==> src/rtl/crash_grid_pkg.sv <==
// crash_grid shared definitions: check sequencer states, direction bit
// indices into the crash/hit vectors, default playfield geometry and a
// helper that sizes the block-map index.
package crash_pkg;

  typedef enum logic [2:0] {
    ST_IDLE  = 3'd0,
    ST_CHK_L = 3'd1,
    ST_CHK_R = 3'd2,
    ST_CHK_U = 3'd3,
    ST_CHK_D = 3'd4,
    ST_DONE  = 3'd5
  } state_e;

  // Bit positions inside the 4-bit {left, right, up, down} vectors.
  localparam int DIR_L = 3;
  localparam int DIR_R = 2;
  localparam int DIR_U = 1;
  localparam int DIR_D = 0;

  // Default geometry of the 640x480 playfield.
  localparam int DEF_COLS      = 20;
  localparam int DEF_ROWS      = 4;
  localparam int DEF_BLK_SHIFT = 5;
  localparam int DEF_BALL_R    = 10;
  localparam int DEF_PROBE_OFS = 26;
  localparam int DEF_SLD_HW    = 50;
  localparam int DEF_SLD_HH    = 20;
  localparam int DEF_SCR_W     = 640;
  localparam int DEF_SCR_H     = 480;
  localparam int DEF_SCORE_W   = 16;

  // Index width for an n-entry map; never narrower than one bit.
  function automatic int idx_width(input int n);
    return (n > 1) ? $clog2(n) : 1;
  endfunction

endpackage

==> src/rtl/crash_grid_probe.sv <==
// crash_probe: combinational probe-point generator. Offsets the ball centre
// by PROBE_OFS in the requested direction (11-bit two's complement), converts
// the point to a block column/row and returns the row-major map index plus a
// flag telling whether the point lies inside the block map.
module crash_probe
  import crash_pkg::*;
#(
  parameter int COLS      = DEF_COLS,
  parameter int ROWS      = DEF_ROWS,
  parameter int BLK_SHIFT = DEF_BLK_SHIFT,
  parameter int PROBE_OFS = DEF_PROBE_OFS,
  parameter int IDX_W     = idx_width(DEF_ROWS * DEF_COLS)
) (
  input  logic [9:0]       ball_x,
  input  logic [9:0]       ball_y,
  input  logic [1:0]       dir,
  output logic [IDX_W-1:0] idx,
  output logic             valid
);

  logic [10:0] px_s;
  logic [10:0] py_s;
  logic [10:0] col_s;
  logic [10:0] row_s;

  // Probe point, its block coordinates and the in-map decision.
  always_comb begin
    px_s = {1'b0, ball_x};
    py_s = {1'b0, ball_y};
    case (dir)
      2'(DIR_L): px_s = {1'b0, ball_x} - 11'(PROBE_OFS);
      2'(DIR_R): px_s = {1'b0, ball_x} + 11'(PROBE_OFS);
      2'(DIR_U): py_s = {1'b0, ball_y} - 11'(PROBE_OFS);
      2'(DIR_D): py_s = {1'b0, ball_y} + 11'(PROBE_OFS);
      default:   px_s = {1'b0, ball_x};
    endcase
    col_s = px_s >> BLK_SHIFT;
    row_s = py_s >> BLK_SHIFT;
    // Bit 10 set means the point went negative (off the left/top edge).
    valid = !px_s[10] && !py_s[10] &&
            (col_s < 11'(COLS)) && (row_s < 11'(ROWS));
    if (valid) begin
      idx = IDX_W'(row_s * 11'(COLS) + col_s);
    end else begin
      idx = {IDX_W{1'b0}};
    end
  end

endmodule

==> src/rtl/crash_grid.sv <==
// crash_grid: frame-strobed collision engine for the brick-breaker game.
// On iFrame (in IDLE) it latches ball/slider positions and wall/slider
// contacts, probes left, right, up, down on successive cycles clearing any
// block hit, then reports the per-direction crash flags with a oDone pulse.
// Optional macro CRASH_SCORE_EN enables the saturating score counter;
// without it oScore is tied to zero.
module crash_grid
  import crash_pkg::*;
#(
  parameter int COLS      = DEF_COLS,
  parameter int ROWS      = DEF_ROWS,
  parameter int BLK_SHIFT = DEF_BLK_SHIFT,
  parameter int BALL_R    = DEF_BALL_R,
  parameter int PROBE_OFS = DEF_PROBE_OFS,
  parameter int SLD_HW    = DEF_SLD_HW,
  parameter int SLD_HH    = DEF_SLD_HH,
  parameter int SCR_W     = DEF_SCR_W,
  parameter int SCR_H     = DEF_SCR_H,
  parameter int SCORE_W   = DEF_SCORE_W
) (
  input  logic                 clk,
  input  logic                 rst,
  input  logic                 iFrame,
  input  logic [9:0]           iBall_x,
  input  logic [9:0]           iBall_y,
  input  logic [9:0]           iSlider_x,
  input  logic [9:0]           iSlider_y,
  output logic [ROWS*COLS-1:0] oState_flag,
  output logic [3:0]           oCrash,
  output logic                 oDone,
  output logic                 oBusy,
  output logic [SCORE_W-1:0]   oScore,
  output logic                 oCleared
);

  localparam int MAP_W = ROWS * COLS;
  localparam int IDX_W = idx_width(MAP_W);

  state_e             state_r;
  logic [MAP_W-1:0]   map_r;
  logic [9:0]         bx_r;
  logic [9:0]         by_r;
  logic [3:0]         contact_r;
  logic [3:0]         hit_r;
  logic [3:0]         crash_r;
  logic               done_r;
  logic               busy_r;
  logic               cleared_r;

  logic [1:0]         probe_dir_s;
  logic               chk_s;
  logic [IDX_W-1:0]   probe_idx_s;
  logic               probe_valid_s;
  logic [MAP_W-1:0]   onehot_s;
  logic               hit_s;
  logic [3:0]         contact_s;
  logic [11:0]        x_s;
  logic [11:0]        y_s;
  logic [11:0]        sx_s;
  logic [11:0]        sy_s;
  logic               x_win_s;
  logic               y_win_s;

  crash_probe #(
    .COLS      (COLS),
    .ROWS      (ROWS),
    .BLK_SHIFT (BLK_SHIFT),
    .PROBE_OFS (PROBE_OFS),
    .IDX_W     (IDX_W)
  ) u_probe (
    .ball_x (bx_r),
    .ball_y (by_r),
    .dir    (probe_dir_s),
    .idx    (probe_idx_s),
    .valid  (probe_valid_s)
  );

  // Select the probe direction for the current check state.
  always_comb begin
    probe_dir_s = 2'(DIR_L);
    chk_s       = 1'b0;
    case (state_r)
      ST_CHK_L: begin probe_dir_s = 2'(DIR_L); chk_s = 1'b1; end
      ST_CHK_R: begin probe_dir_s = 2'(DIR_R); chk_s = 1'b1; end
      ST_CHK_U: begin probe_dir_s = 2'(DIR_U); chk_s = 1'b1; end
      ST_CHK_D: begin probe_dir_s = 2'(DIR_D); chk_s = 1'b1; end
      default:  begin probe_dir_s = 2'(DIR_L); chk_s = 1'b0; end
    endcase
  end

  // Block hit: valid probe landing on a block still present in the map.
  always_comb begin
    onehot_s = MAP_W'(1'b1) << probe_idx_s;
    hit_s    = chk_s && probe_valid_s && (|(map_r & onehot_s));
  end

  // Wall and slider contacts from the live inputs; all comparisons are
  // rearranged so both sides are sums and nothing can underflow.
  always_comb begin
    x_s  = {2'b00, iBall_x};
    y_s  = {2'b00, iBall_y};
    sx_s = {2'b00, iSlider_x};
    sy_s = {2'b00, iSlider_y};
    y_win_s = (sy_s + 12'(BALL_R) <= y_s + 12'(SLD_HH)) &&
              (y_s + 12'(BALL_R) <= sy_s + 12'(SLD_HH));
    x_win_s = (sx_s + 12'(BALL_R) <= x_s + 12'(SLD_HW)) &&
              (x_s + 12'(BALL_R) <= sx_s + 12'(SLD_HW));
    contact_s[DIR_L] = (x_s <= 12'(BALL_R)) ||
                       ((x_s == sx_s + 12'(SLD_HW + BALL_R)) && y_win_s);
    contact_s[DIR_R] = (x_s >= 12'(SCR_W - BALL_R)) ||
                       ((x_s + 12'(BALL_R + SLD_HW) == sx_s) && y_win_s);
    contact_s[DIR_U] = (y_s <= 12'(BALL_R)) ||
                       ((y_s == sy_s + 12'(SLD_HH + BALL_R)) && x_win_s);
    contact_s[DIR_D] = (y_s >= 12'(SCR_H - BALL_R)) ||
                       ((y_s + 12'(BALL_R + SLD_HH) == sy_s) && x_win_s);
  end

  // Check sequencer: capture, four probe cycles, report, back to idle.
  always_ff @(posedge clk) begin
    if (!rst) begin
      state_r   <= ST_IDLE;
      map_r     <= {MAP_W{1'b1}};
      bx_r      <= 10'd0;
      by_r      <= 10'd0;
      contact_r <= 4'd0;
      hit_r     <= 4'd0;
      crash_r   <= 4'd0;
      done_r    <= 1'b0;
      busy_r    <= 1'b0;
    end else begin
      done_r <= 1'b0;
      case (state_r)
        ST_IDLE: begin
          if (iFrame) begin
            bx_r      <= iBall_x;
            by_r      <= iBall_y;
            contact_r <= contact_s;
            hit_r     <= 4'd0;
            busy_r    <= 1'b1;
            state_r   <= ST_CHK_L;
          end
        end
        ST_CHK_L, ST_CHK_R, ST_CHK_U, ST_CHK_D: begin
          if (hit_s) begin
            map_r              <= map_r & ~onehot_s;
            hit_r[probe_dir_s] <= 1'b1;
          end
          case (state_r)
            ST_CHK_L: state_r <= ST_CHK_R;
            ST_CHK_R: state_r <= ST_CHK_U;
            ST_CHK_U: state_r <= ST_CHK_D;
            default:  state_r <= ST_DONE;
          endcase
        end
        ST_DONE: begin
          crash_r <= contact_r | hit_r;
          done_r  <= 1'b1;
          busy_r  <= 1'b0;
          state_r <= ST_IDLE;
        end
        default: begin
          busy_r  <= 1'b0;
          state_r <= ST_IDLE;
        end
      endcase
    end
  end

  // Sticky board-cleared flag, one cycle behind the map going empty.
  always_ff @(posedge clk) begin
    if (!rst) begin
      cleared_r <= 1'b0;
    end else begin
      cleared_r <= cleared_r | (map_r == {MAP_W{1'b0}});
    end
  end

`ifdef CRASH_SCORE_EN
  logic [SCORE_W-1:0] score_r;

  // Saturating count of destroyed blocks.
  always_ff @(posedge clk) begin
    if (!rst) begin
      score_r <= {SCORE_W{1'b0}};
    end else if (hit_s && (score_r != {SCORE_W{1'b1}})) begin
      score_r <= score_r + SCORE_W'(1);
    end
  end

  assign oScore = score_r;
`else
  assign oScore = {SCORE_W{1'b0}};
`endif

  assign oState_flag = map_r;
  assign oCrash      = crash_r;
  assign oDone       = done_r;
  assign oBusy       = busy_r;
  assign oCleared    = cleared_r;

endmodule

==> config.mk <==
export PLATFORM = asap7
export DESIGN_NAME = crash_grid
export DESIGN_NICKNAME = d
export VERILOG_FILES = /design/src/rtl/crash_grid_pkg.sv /design/src/rtl/crash_grid_probe.sv /design/src/rtl/crash_grid.sv
export SDC_FILE = /design/constraint.sdc
export NUM_CORES = 1
export LEC_CHECK = 0
export ABC_AREA = 1
export BUFFER_PORTS_ARGS = -buffer_cell BUFx2_ASAP7_75t_R
export CORE_ASPECT_RATIO = 1.5
export CORE_MARGIN = 2
export CORE_UTILIZATION = 45
export CORNER = BC
export DETAILED_ROUTE_END_ITERATION = 8
export GPL_ROUTABILITY_DRIVEN = 1
export PLACE_DENSITY = 0.72
export SKIP_LAST_GASP = 1
export SYNTH_ARGS = -nofsm -noshare
export SYNTH_HDL_FRONTEND = slang
export SYNTH_SLANG_ARGS = --single-unit
==> constraint.sdc <==
# times in ps, capacitances in fF
create_clock -name clk -period 790 [get_ports clk]
set_clock_uncertainty 5 [all_clocks]
set_input_delay 158 -clock clk [delete_from_list [all_inputs] [get_ports clk]]
set_output_delay 158 -clock clk [all_outputs]
set_load 1 [all_outputs]
==> impl_metrics.json, run 1 <==
{
  "start_util_pct": 45.9,
  "grt_pass1_vias": 11400,
  "fillers": 1830,
  "overflow": 0,
  "final_max_slew_viol_count": 0,
  "timing.rr.end": "oState_flag[58]",
  "cts-root-buf": "BUFx8",
  "crit_required_ps": 829,
  "finalCritPeriodShare_pct": 98.9,
  "peakVddDrop_mv": 3.41,
  "rsz0062_at_grt": "false",
  "gp_congestion": 0.603,
  "yosysWarnings": 1,
  "die_w_um": 19.7,
  "synth.area.top_cells": "DFFHQNx1 (20%), NAND2x1 (12%), XOR2x2 (8.7%), OAI21x1 (7.7%), NOR2x1 (7.4%)",
  "crit_type": "reg -> reg",
  "hold_class": "reg -> reg",
  "antenna_cells": 0,
  "avgSynthCellArea_sq_um": 0.115,
  "cpPeakStageDelay_ps": 64,
  "coreArea_sq_um": 362,
  "vias": 11900,
  "seq_area_frac_synth_pct": 20.4,
  "cp_slowest_cell": "DFFHQNx1",
  "drtAntennaViolNets": 0,
  "rows": 86,
  "totalWireLength_um": 3820,
  "reg2reg_depth": 28,
  "grt_pass1_wl_um": 5870,
  "cts_buffer_depth": 2,
  "max_freq_mhz": 1280,
  "ys_top_cells_by_count": "NAND2x1 (227), INVx1 (208), NOR2x1 (140)",
  "htreeDepth": 4,
  "timing.hold.ws_ps": 33.7,
  "status": "completed",
  "tns_ps": 0,
  "finalHoldViolCount": 0,
  "dp_hpwl_um": 3220,
  "yosysTopAreaCellShare_pct": 20.4,
  "fin_ws_ps": 9.02,
  "syn2layout_area_growth_pct": 10.8,
  "fin_nets": 1581,
  "cts_tree": "built",
  "dr.pass1.iters": 4,
  "setup_viol": 0,
  "relSlewSlack_pct": 33.3,
  "numCtsBuffers": 17,
  "worst_pin_slew_ps": 213,
  "ys.flop_type": "DFFHQNx1",
  "critical_path.max_fanout": 49,
  "dieArea_sq_um": 542,
  "ys_seq_elements": 116,
  "io_buffers": 129,
  "p_per_area_mw_per_mm2": 6460,
  "synth_area_sq_um": 166,
  "grt_usage_pct": 8.36,
  "leakagePower_nw": 124,
  "cp-startpoint": "state_r[2]",
  "io_pins": 146,
  "yosysMostFrequentCell": "NAND2x1",
  "drcViolationCount": 0,
  "final_util_pct": 50.8,
  "min_period_ps": 781,
  "viasPerCell": 6.90,
  "worstSkewPairLatency_ps": 61,
  "dp_slack_ps": 33.0,
  "drt_iter0_markers": 148,
  "async_reset_ff_share_pct": 0,
  "crit_end": "oState_flag[58]",
  "cap_violations": 0,
  "r2r_start": "state_r[2]",
  "cp-end-kind": "register",
  "cp_common_cell": "NAND2x1",
  "synthDistinctLibCells": 44,
  "fin_cells": 1720,
  "wl_per_cell_um": 2.22,
  "die_h_um": 27.5,
  "critPathArrivalTime_ps": 820,
  "dp.cells": 1686,
  "start_kind": "register",
  "synth_top_cell_by_area": "DFFHQNx1",
  "grt_start_max_net_pins": 58,
  "layout-drive-gt1-share_pct": 27.3,
  "synth_cells": 1443,
  "cts_sinks": 116,
  "ff2ff_setup_slack_ps": 9,
  "clk_pin_slew_ps": 10
}
==> metrics by stage <==
stage | instance area [sq um] | total power, W
2_1_floorplan | 167 | 0.000743
3_3_place_gp | 176 | 0.000784
3_5_place_dp | 176 | 0.000788
4_1_cts | 184 | 0.00119
5_1_grt | 184 | 0.00122
6_report | 184 | 0.00119
==> per-layer routing <==
layer | global-route usage, % | vias up | wire length, um
M2 | 15.7 | 6464 | 1280
M7 | 0 | - | 0
M1 | - | 4809 | -
M3 | 19.3 | 523 | 2110
M4 | 2.76 | 75 | 315
M5 | 2.17 | 0 | 116
M6 | 0 | 0 | 0
==> area by class of cell <==
type | instances | area (sq um) | share of cell area (%)
Clock inverter | 6 | 0.539 | 0.293
Multi-Input combinational cell | 1028 | 116 | 63.1
Tap cell | 172 | 5.02 | 2.72
Tie cell | 16 | 0.700 | 0.380
Sequential cell | 116 | 33.8 | 18.4
Clock buffer | 26 | 7.63 | 4.14
Inverter | 212 | 9.40 | 5.11
Timing Repair Buffer | 144 | 10.9 | 5.92
==> critical path, delay by kind of cell (launching register included) <==
family / cells / cell delay [ps]
AND/OR/NAND/NOR: 15 / 268
buffers and inverters: 6 / 164
adder cells (fa/ha/maj): 3 / 115
AO/OA/AOI/OAI: 4 / 65
flip-flops: 1 / 64
==> placed cells by master, fill, tap and decap left out, drive strengths merged, types with 5 or more instances in the layout <==
| master | instances |
|---|---|
| NOR2 | 146 |
| DFFHQN | 116 |
| BUF | 170 |
| NAND3 | 75 |
| AOI221 | 5 |
| NAND2 | 232 |
| AND3 | 44 |
| AND2 | 46 |
| NOR3 | 41 |
| XOR2 | 90 |
| XNOR2 | 12 |
| OR5 | 6 |
| OR4 | 5 |
| AOI21 | 31 |
| AO21 | 48 |
| OA211 | 13 |
| OAI21 | 110 |
| TIELO | 16 |
| OR2 | 6 |
| OA21 | 48 |
| INV | 218 |
| AND4 | 22 |
| AND5 | 15 |
| AO22 | 6 |
==> repair_timing <==
action                                  CTS  global route
setup buffers                             0             2
endpoints found under the setup margin    0            48
resized for setup                         0             1
endpoints found under the hold margin     0             0
hold buffers                              0             0
==> registers in the layout (all words and copies together) (netlist names) <==
| register | cells |
|---|---|
| oCleared | 1 |
| oBusy | 1 |
| by_r | 9 |
| oDone | 1 |
| oState_flag | 80 |
| contact_r | 4 |
| bx_r | 9 |
| hit_r | 4 |
| oCrash | 4 |
| state_r | 3 |
==> how the worst min path moves through the flow <==
stage	from	to	slack, ps	cells past startpoint
after floorplan	oState_flag[47]	oState_flag[47]	31	1
after global placement	bx_r[2]	bx_r[2]	33	1
after detailed placement	bx_r[2]	bx_r[2]	34	1
after CTS	bx_r[2]	bx_r[2]	34	1
after global routing	hit_r[1]	hit_r[1]	35	1
final	bx_r[2]	bx_r[2]	34	1
==> report_power, final <==
group          total (W)  switching, W  internal [W]
clock           0.000401      0.000120      0.000282
sequential      0.000244    0.00000980      0.000234
combinational   0.000546      0.000374      0.000172
==> logic make-up (layout without fill, tap and decap cells) <==
kind of cell	count (synthesis)	in the layout	share of synthesized area (%)
AND/OR/NAND/NOR	642	642	40.5
adder cells (fa/ha/maj)	5	5	0.526
other	1	16	0.0263
buffers and inverters	298	388	9.74
AO/OA/AOI/OAI	279	279	19.0
flip-flops	116	116	20.4
XOR/XNOR	102	102	9.84
Note: power is estimated with default switching activity, not from simulation.
==> run 2, diff against run 1 <==
- CORE_UTILIZATION: 45 -> 51
- PLACE_DENSITY: 0.72 -> 0.79
- clock period: 790 -> 780 ps (I/O delays scaled with it)
==> impl_metrics.json, run 2 (same netlist as run 1, synthesis figures left out) <==
{
  "peakVddDrop_mv": 3.56,
  "drcViolationCount": 0,
  "gp_congestion": 0.613,
  "worstSkewPairLatency_ps": 61,
  "critPathArrivalTime_ps": 794,
  "tns_ps": 0,
  "postCtsResizedCells": 0,
  "hold_class": "reg -> reg",
  "dr.pass1.iters": 4,
  "syn2layout_area_growth_pct": 11.0,
  "finalHoldViolCount": 0,
  "grt_start_max_net_pins": 62,
  "cpPeakStageDelay_ps": 64,
  "wl_m4_um": 319,
  "layout-drive-gt1-share_pct": 27.3,
  "fin_nets": 1581,
  "dp_hpwl_um": 3150,
  "critical_path.max_fanout": 28,
  "relSlewSlack_pct": 32.3,
  "finalCritPeriodShare_pct": 96.0,
  "reg2reg_depth": 31,
  "grt_pass1_wl_um": 5760,
  "die_h_um": 26.1,
  "drt_iter0_markers": 163,
  "drtAntennaViolNets": 0,
  "htreeDepth": 4,
  "cts_sinks": 116,
  "start_kind": "register",
  "wl_per_cell_um": 2.20,
  "coreArea_sq_um": 320,
  "crit_buf_inv": 9,
  "dieArea_sq_um": 489,
  "grt_pass1_vias": 11300,
  "p_per_area_mw_per_mm2": 6670,
  "dp.cells": 1676,
  "fin_cells": 1710,
  "cp.depth": 31,
  "largest_register_ffs": 80,
  "crit_type": "reg -> reg",
  "cts_buffer_depth": 2,
  "cp-end-kind": "register",
  "viasPerCell": 6.96,
  "min_period_ps": 749,
  "rows": 81,
  "dr_wl_m3_um": 2160,
  "totalWireLength_um": 3760,
  "final_common_cell": "NAND2x1",
  "rsz0062_at_grt": "false",
  "whs_path_depth": 1,
  "vias": 11900,
  "io_buffers": 129,
  "crit_required_ps": 825,
  "leakagePower_nw": 125,
  "grt_usage_pct": 9.21,
  "worst_pin_slew_ps": 217,
  "die_w_um": 18.7,
  "overflow": 0,
  "highest_layer": "M5",
  "cap_violations": 0,
  "start_util_pct": 51.9,
  "crit_family": "simple AND/OR/NAND/NOR gates",
  "numCtsBuffers": 17,
  "cp_common_cell": "NAND2x1",
  "max_freq_mhz": 1340,
  "final_cell_mix": "NAND2x1 (227), INVx1 (208), NOR2x1 (139)",
  "final_max_slew_viol_count": 0,
  "status": "completed",
  "setup_viol": 0,
  "cts_tree": "built",
  "wl_m2_um": 1160,
  "cts-root-buf": "BUFx8",
  "cp_slowest_cell": "DFFHQNx1",
  "clk_pin_slew_ps": 10,
  "antenna_cells": 0,
  "io_pins": 146
}
[run 2: worst register-to-register path, delay by kind of cell (launching register included)]
kind / cells / stage delay, ps
AOI/OAI and AO/OA: 4 / 86
buffers and inverters: 9 / 226
DFF: 1 / 64
adders and majority gates: 2 / 73
and+or+nand+nor: 16 / 284
[run 2: power by group]
part	total, W	leakage [nW]	switching [W]	internal [W]
combinational	0.000553	101	0.000378	0.000175
clock	0.000431	8.61	0.000122	0.000308
sequential	0.000247	15.7	0.0000100	0.000237
total	0.00123	125	0.000511	0.000720
[run 2: worst paths after layout]
check / startpoint / endpoint / slack (ps)
min: oState_flag[47] / oState_flag[47] / 33
max reg2reg: state_r[2] / oState_flag[5] / 31
min reg2reg: oState_flag[47] / oState_flag[47] / 33
max: state_r[2] / oState_flag[5] / 31
[run 2: timing repair]
action,CTS,global route
hold buffers,0,0
setup endpoints to repair,0,50
setup buffers,0,2
[run 2: metal layers]
layer | vias to the layer above | GRT usage, %
M3 | 585 | 22.4
M6 | 0 | 0
M2 | 6416 | 16.2
M7 | - | 0
M4 | 97 | 2.79
M1 | 4808 | -
M5 | 0 | 2.54
[run 2: cell type report]
class                   instances  area (sq um)
flip-flops and latches        116          33.8
inverters                     212          9.39
clock buffers                  28          8.25
fillers                      1673           136
well taps                     162          4.72
clock inverters                 4         0.408
tie cells                      16         0.700
repair buffers                144          11.0
multi-input cells            1028           116
[run 2: per-stage QoR]
| stage | instance area, sq um | hold slack [ps] | total power [W] | setup WS (ps) | utilization (%) |
|---|---|---|---|---|---|
| 3_5_place_dp | 176 | 32.7 | 0.000799 | 39.7 | 54.9 |
| 4_1_cts | 184 | 32.9 | 0.00123 | 28.3 | 57.6 |
| 6_report | 184 | 33.0 | 0.00123 | 31.1 | 57.6 |
| 3_3_place_gp | 176 | 32.8 | 0.000794 | 53.2 | 54.9 |
| 2_1_floorplan | 167 | 31.1 | 0.000753 | 134 | - |
| 5_1_grt | 184 | 34.8 | 0.00126 | 1.72 | 57.6 |
==> run 3, diff against run 2 <==
- PLACE_DENSITY: 0.79 -> default
- PLACE_DENSITY_LB_ADDON: default -> 0.12
==> impl_metrics.json, run 3 (same netlist as run 1, synthesis figures left out) <==
{
  "status": "completed",
  "dp_hpwl_um": 3150,
  "numCtsBuffers": 17,
  "drt_iter0_markers": 223,
  "overflow": 0,
  "final_common_cell": "NAND2x1",
  "cpPeakStageDelay_ps": 64,
  "grt_start_max_net_pins": 57,
  "cts_sinks": 116,
  "ff2ff_setup_slack_ps": 36,
  "reg2reg_depth": 28,
  "cp-end-kind": "register",
  "viasPerCell": 6.89,
  "dr.pass1.iters": 4,
  "finalHoldViolCount": 0,
  "wl_m2_um": 1210,
  "relSlewSlack_pct": 17.7,
  "vias": 11800,
  "crit_required_ps": 819,
  "die_w_um": 18.7,
  "cp_common_cell": "NAND2x1",
  "setup_viol": 0,
  "regArea_sq_um": 33.8,
  "io_buffers": 129,
  "p_per_area_mw_per_mm2": 6580,
  "rows": 81,
  "cts_buffer_depth": 2,
  "min_period_ps": 744,
  "seqPwrFrac_pct": 20.4,
  "finalCritPeriodShare_pct": 95.3,
  "grt_pass1_vias": 11100,
  "wl_m4_um": 248,
  "cp_slowest_cell": "DFFHQNx1",
  "gp_congestion": 0.600,
  "grt_pass1_wl_um": 5790,
  "multiInputGateArea_sq_um": 116,
  "critical_path.max_fanout": 49,
  "critPathArrivalTime_ps": 782,
  "dieArea_sq_um": 489,
  "final_cell_mix": "NAND2x1 (227), INVx1 (208), NOR2x1 (139)",
  "start_kind": "register",
  "power_switching_w": 0.000502,
  "grt_usage_pct": 9.33,
  "peakVddDrop_mv": 3.00,
  "hold_class": "reg -> reg",
  "drcViolationCount": 0,
  "cts_tree": "built",
  "coreArea_sq_um": 320,
  "dr_wl_m3_um": 2180,
  "start_util_pct": 51.9,
  "leakagePower_nw": 125,
  "cts-root-buf": "BUFx8",
  "sw_frac_of_total_pct": 41.5,
  "pwr-share-comb_pct": 45.5,
  "crit_end": "oState_flag[40]",
  "io_pins": 146,
  "worstSkewPairLatency_ps": 61,
  "fin_nets": 1582,
  "crit_type": "reg -> reg",
  "cp-startpoint": "state_r[2]",
  "rsz0062_at_grt": "false",
  "clk_pin_slew_ps": 9,
  "antenna_cells": 0,
  "timing.rr.end": "oState_flag[40]",
  "fillers": 1872,
  "clockPowerShare_pct": 34.1,
  "die_h_um": 26.1,
  "tns_ps": 0,
  "worst_pin_slew_ps": 263,
  "cap_violations": 0,
  "postCtsHoldBufs": 0,
  "totalWireLength_um": 3750,
  "final_util_pct": 57.5,
  "wl_per_cell_um": 2.19,
  "final_max_slew_viol_count": 0,
  "htreeDepth": 4,
  "r2r_start": "state_r[2]",
  "syn2layout_area_growth_pct": 10.8,
  "drtAntennaViolNets": 0,
  "placed_area_sq_um": 176,
  "power.internal_w": 0.000708,
  "largest_register_ffs": 80,
  "stdcell_area_sq_um": 184,
  "max_freq_mhz": 1340,
  "layout-drive-gt1-share_pct": 27.3
}
==> run 3: cell types whose count changed in the layout (fill, tap and decap cells not counted), sizes merged <==
cell and delta:
BUF +3, INV -2
==> run 3: layout make-up <==
cell class	instances	share of cell area, %
well taps	162	2.57
inverters	212	5.10
flip-flops and latches	116	18.4
tie cells	16	0.380
clock inverters	2	0.0792
clock buffers	30	4.41
multi-input cells	1028	63.1
repair buffers	145	5.97
==> run 3: what timing repair did <==
action / CTS / global route
hold endpoints to repair: 0 / 0
endpoints found under the setup margin: 0 / 26
gates resized for setup: 0 / 0
setup buffers: 0 / 2
==> run 3: how the worst min path moves through the flow <==
stage / start / cells past startpoint / slack [ps] / to
6_report: oState_flag[47] / 1 / 34 / oState_flag[47]
5_1_grt: oState_flag[47] / 1 / 34 / oState_flag[47]
4_1_cts: oState_flag[47] / 1 / 33 / oState_flag[47]
3_5_place_dp: oState_flag[47] / 1 / 33 / oState_flag[47]
3_3_place_gp: oState_flag[47] / 1 / 32 / oState_flag[47]
2_1_floorplan: oState_flag[47] / 1 / 31 / oState_flag[47]
==> run 3: critical path, delay by kind of cell (launching register included) <==
| kind | cells | cell delay [ps] |
|---|---|---|
| flip-flops | 1 | 64 |
| AND/OR/NAND/NOR | 15 | 254 |
| adder cells (fa/ha/maj) | 3 | 117 |
| buffers and inverters | 6 | 183 |
| AO/OA/AOI/OAI | 4 | 63 |
==> run 3: metrics by stage <==
| stage | setup slack, ps | cells | power (W) | hold slack, ps |
|---|---|---|---|---|
| finish | 36.4 | 1711 | 0.00121 | 33.6 |
| global route | 7.45 | 1711 | 0.00124 | 34.1 |
| CTS | 17.0 | 1709 | 0.00121 | 33.5 |
| detailed placement | 27.4 | 1677 | 0.000799 | 33.3 |
| global placement | 34.6 | 1677 | 0.000798 | 32.4 |
| floorplan | 134 | 1458 | 0.000753 | 31.1 |
==> run 3: power by group through the flow <==
stage,Clock [W],Combinational [W],Sequential [W]
after floorplan,0,0.000503,0.000250
after global placement,0,0.000545,0.000253
after detailed placement,0,0.000546,0.000253
after CTS,0.000414,0.000547,0.000247
after global routing,0.000422,0.000572,0.000247
final,0.000412,0.000551,0.000247
==> run 3: per-layer routing <==
| metal | GRT usage, % | share of wire, % |
|---|---|---|
| M2 | 16.8 | 32 |
| M3 | 22.6 | 58 |
| M4 | 2.58 | 6.6 |
| M5 | 2.55 | 3.1 |
| M6 | 0 | 0.053 |
| M7 | 0 | 0 |
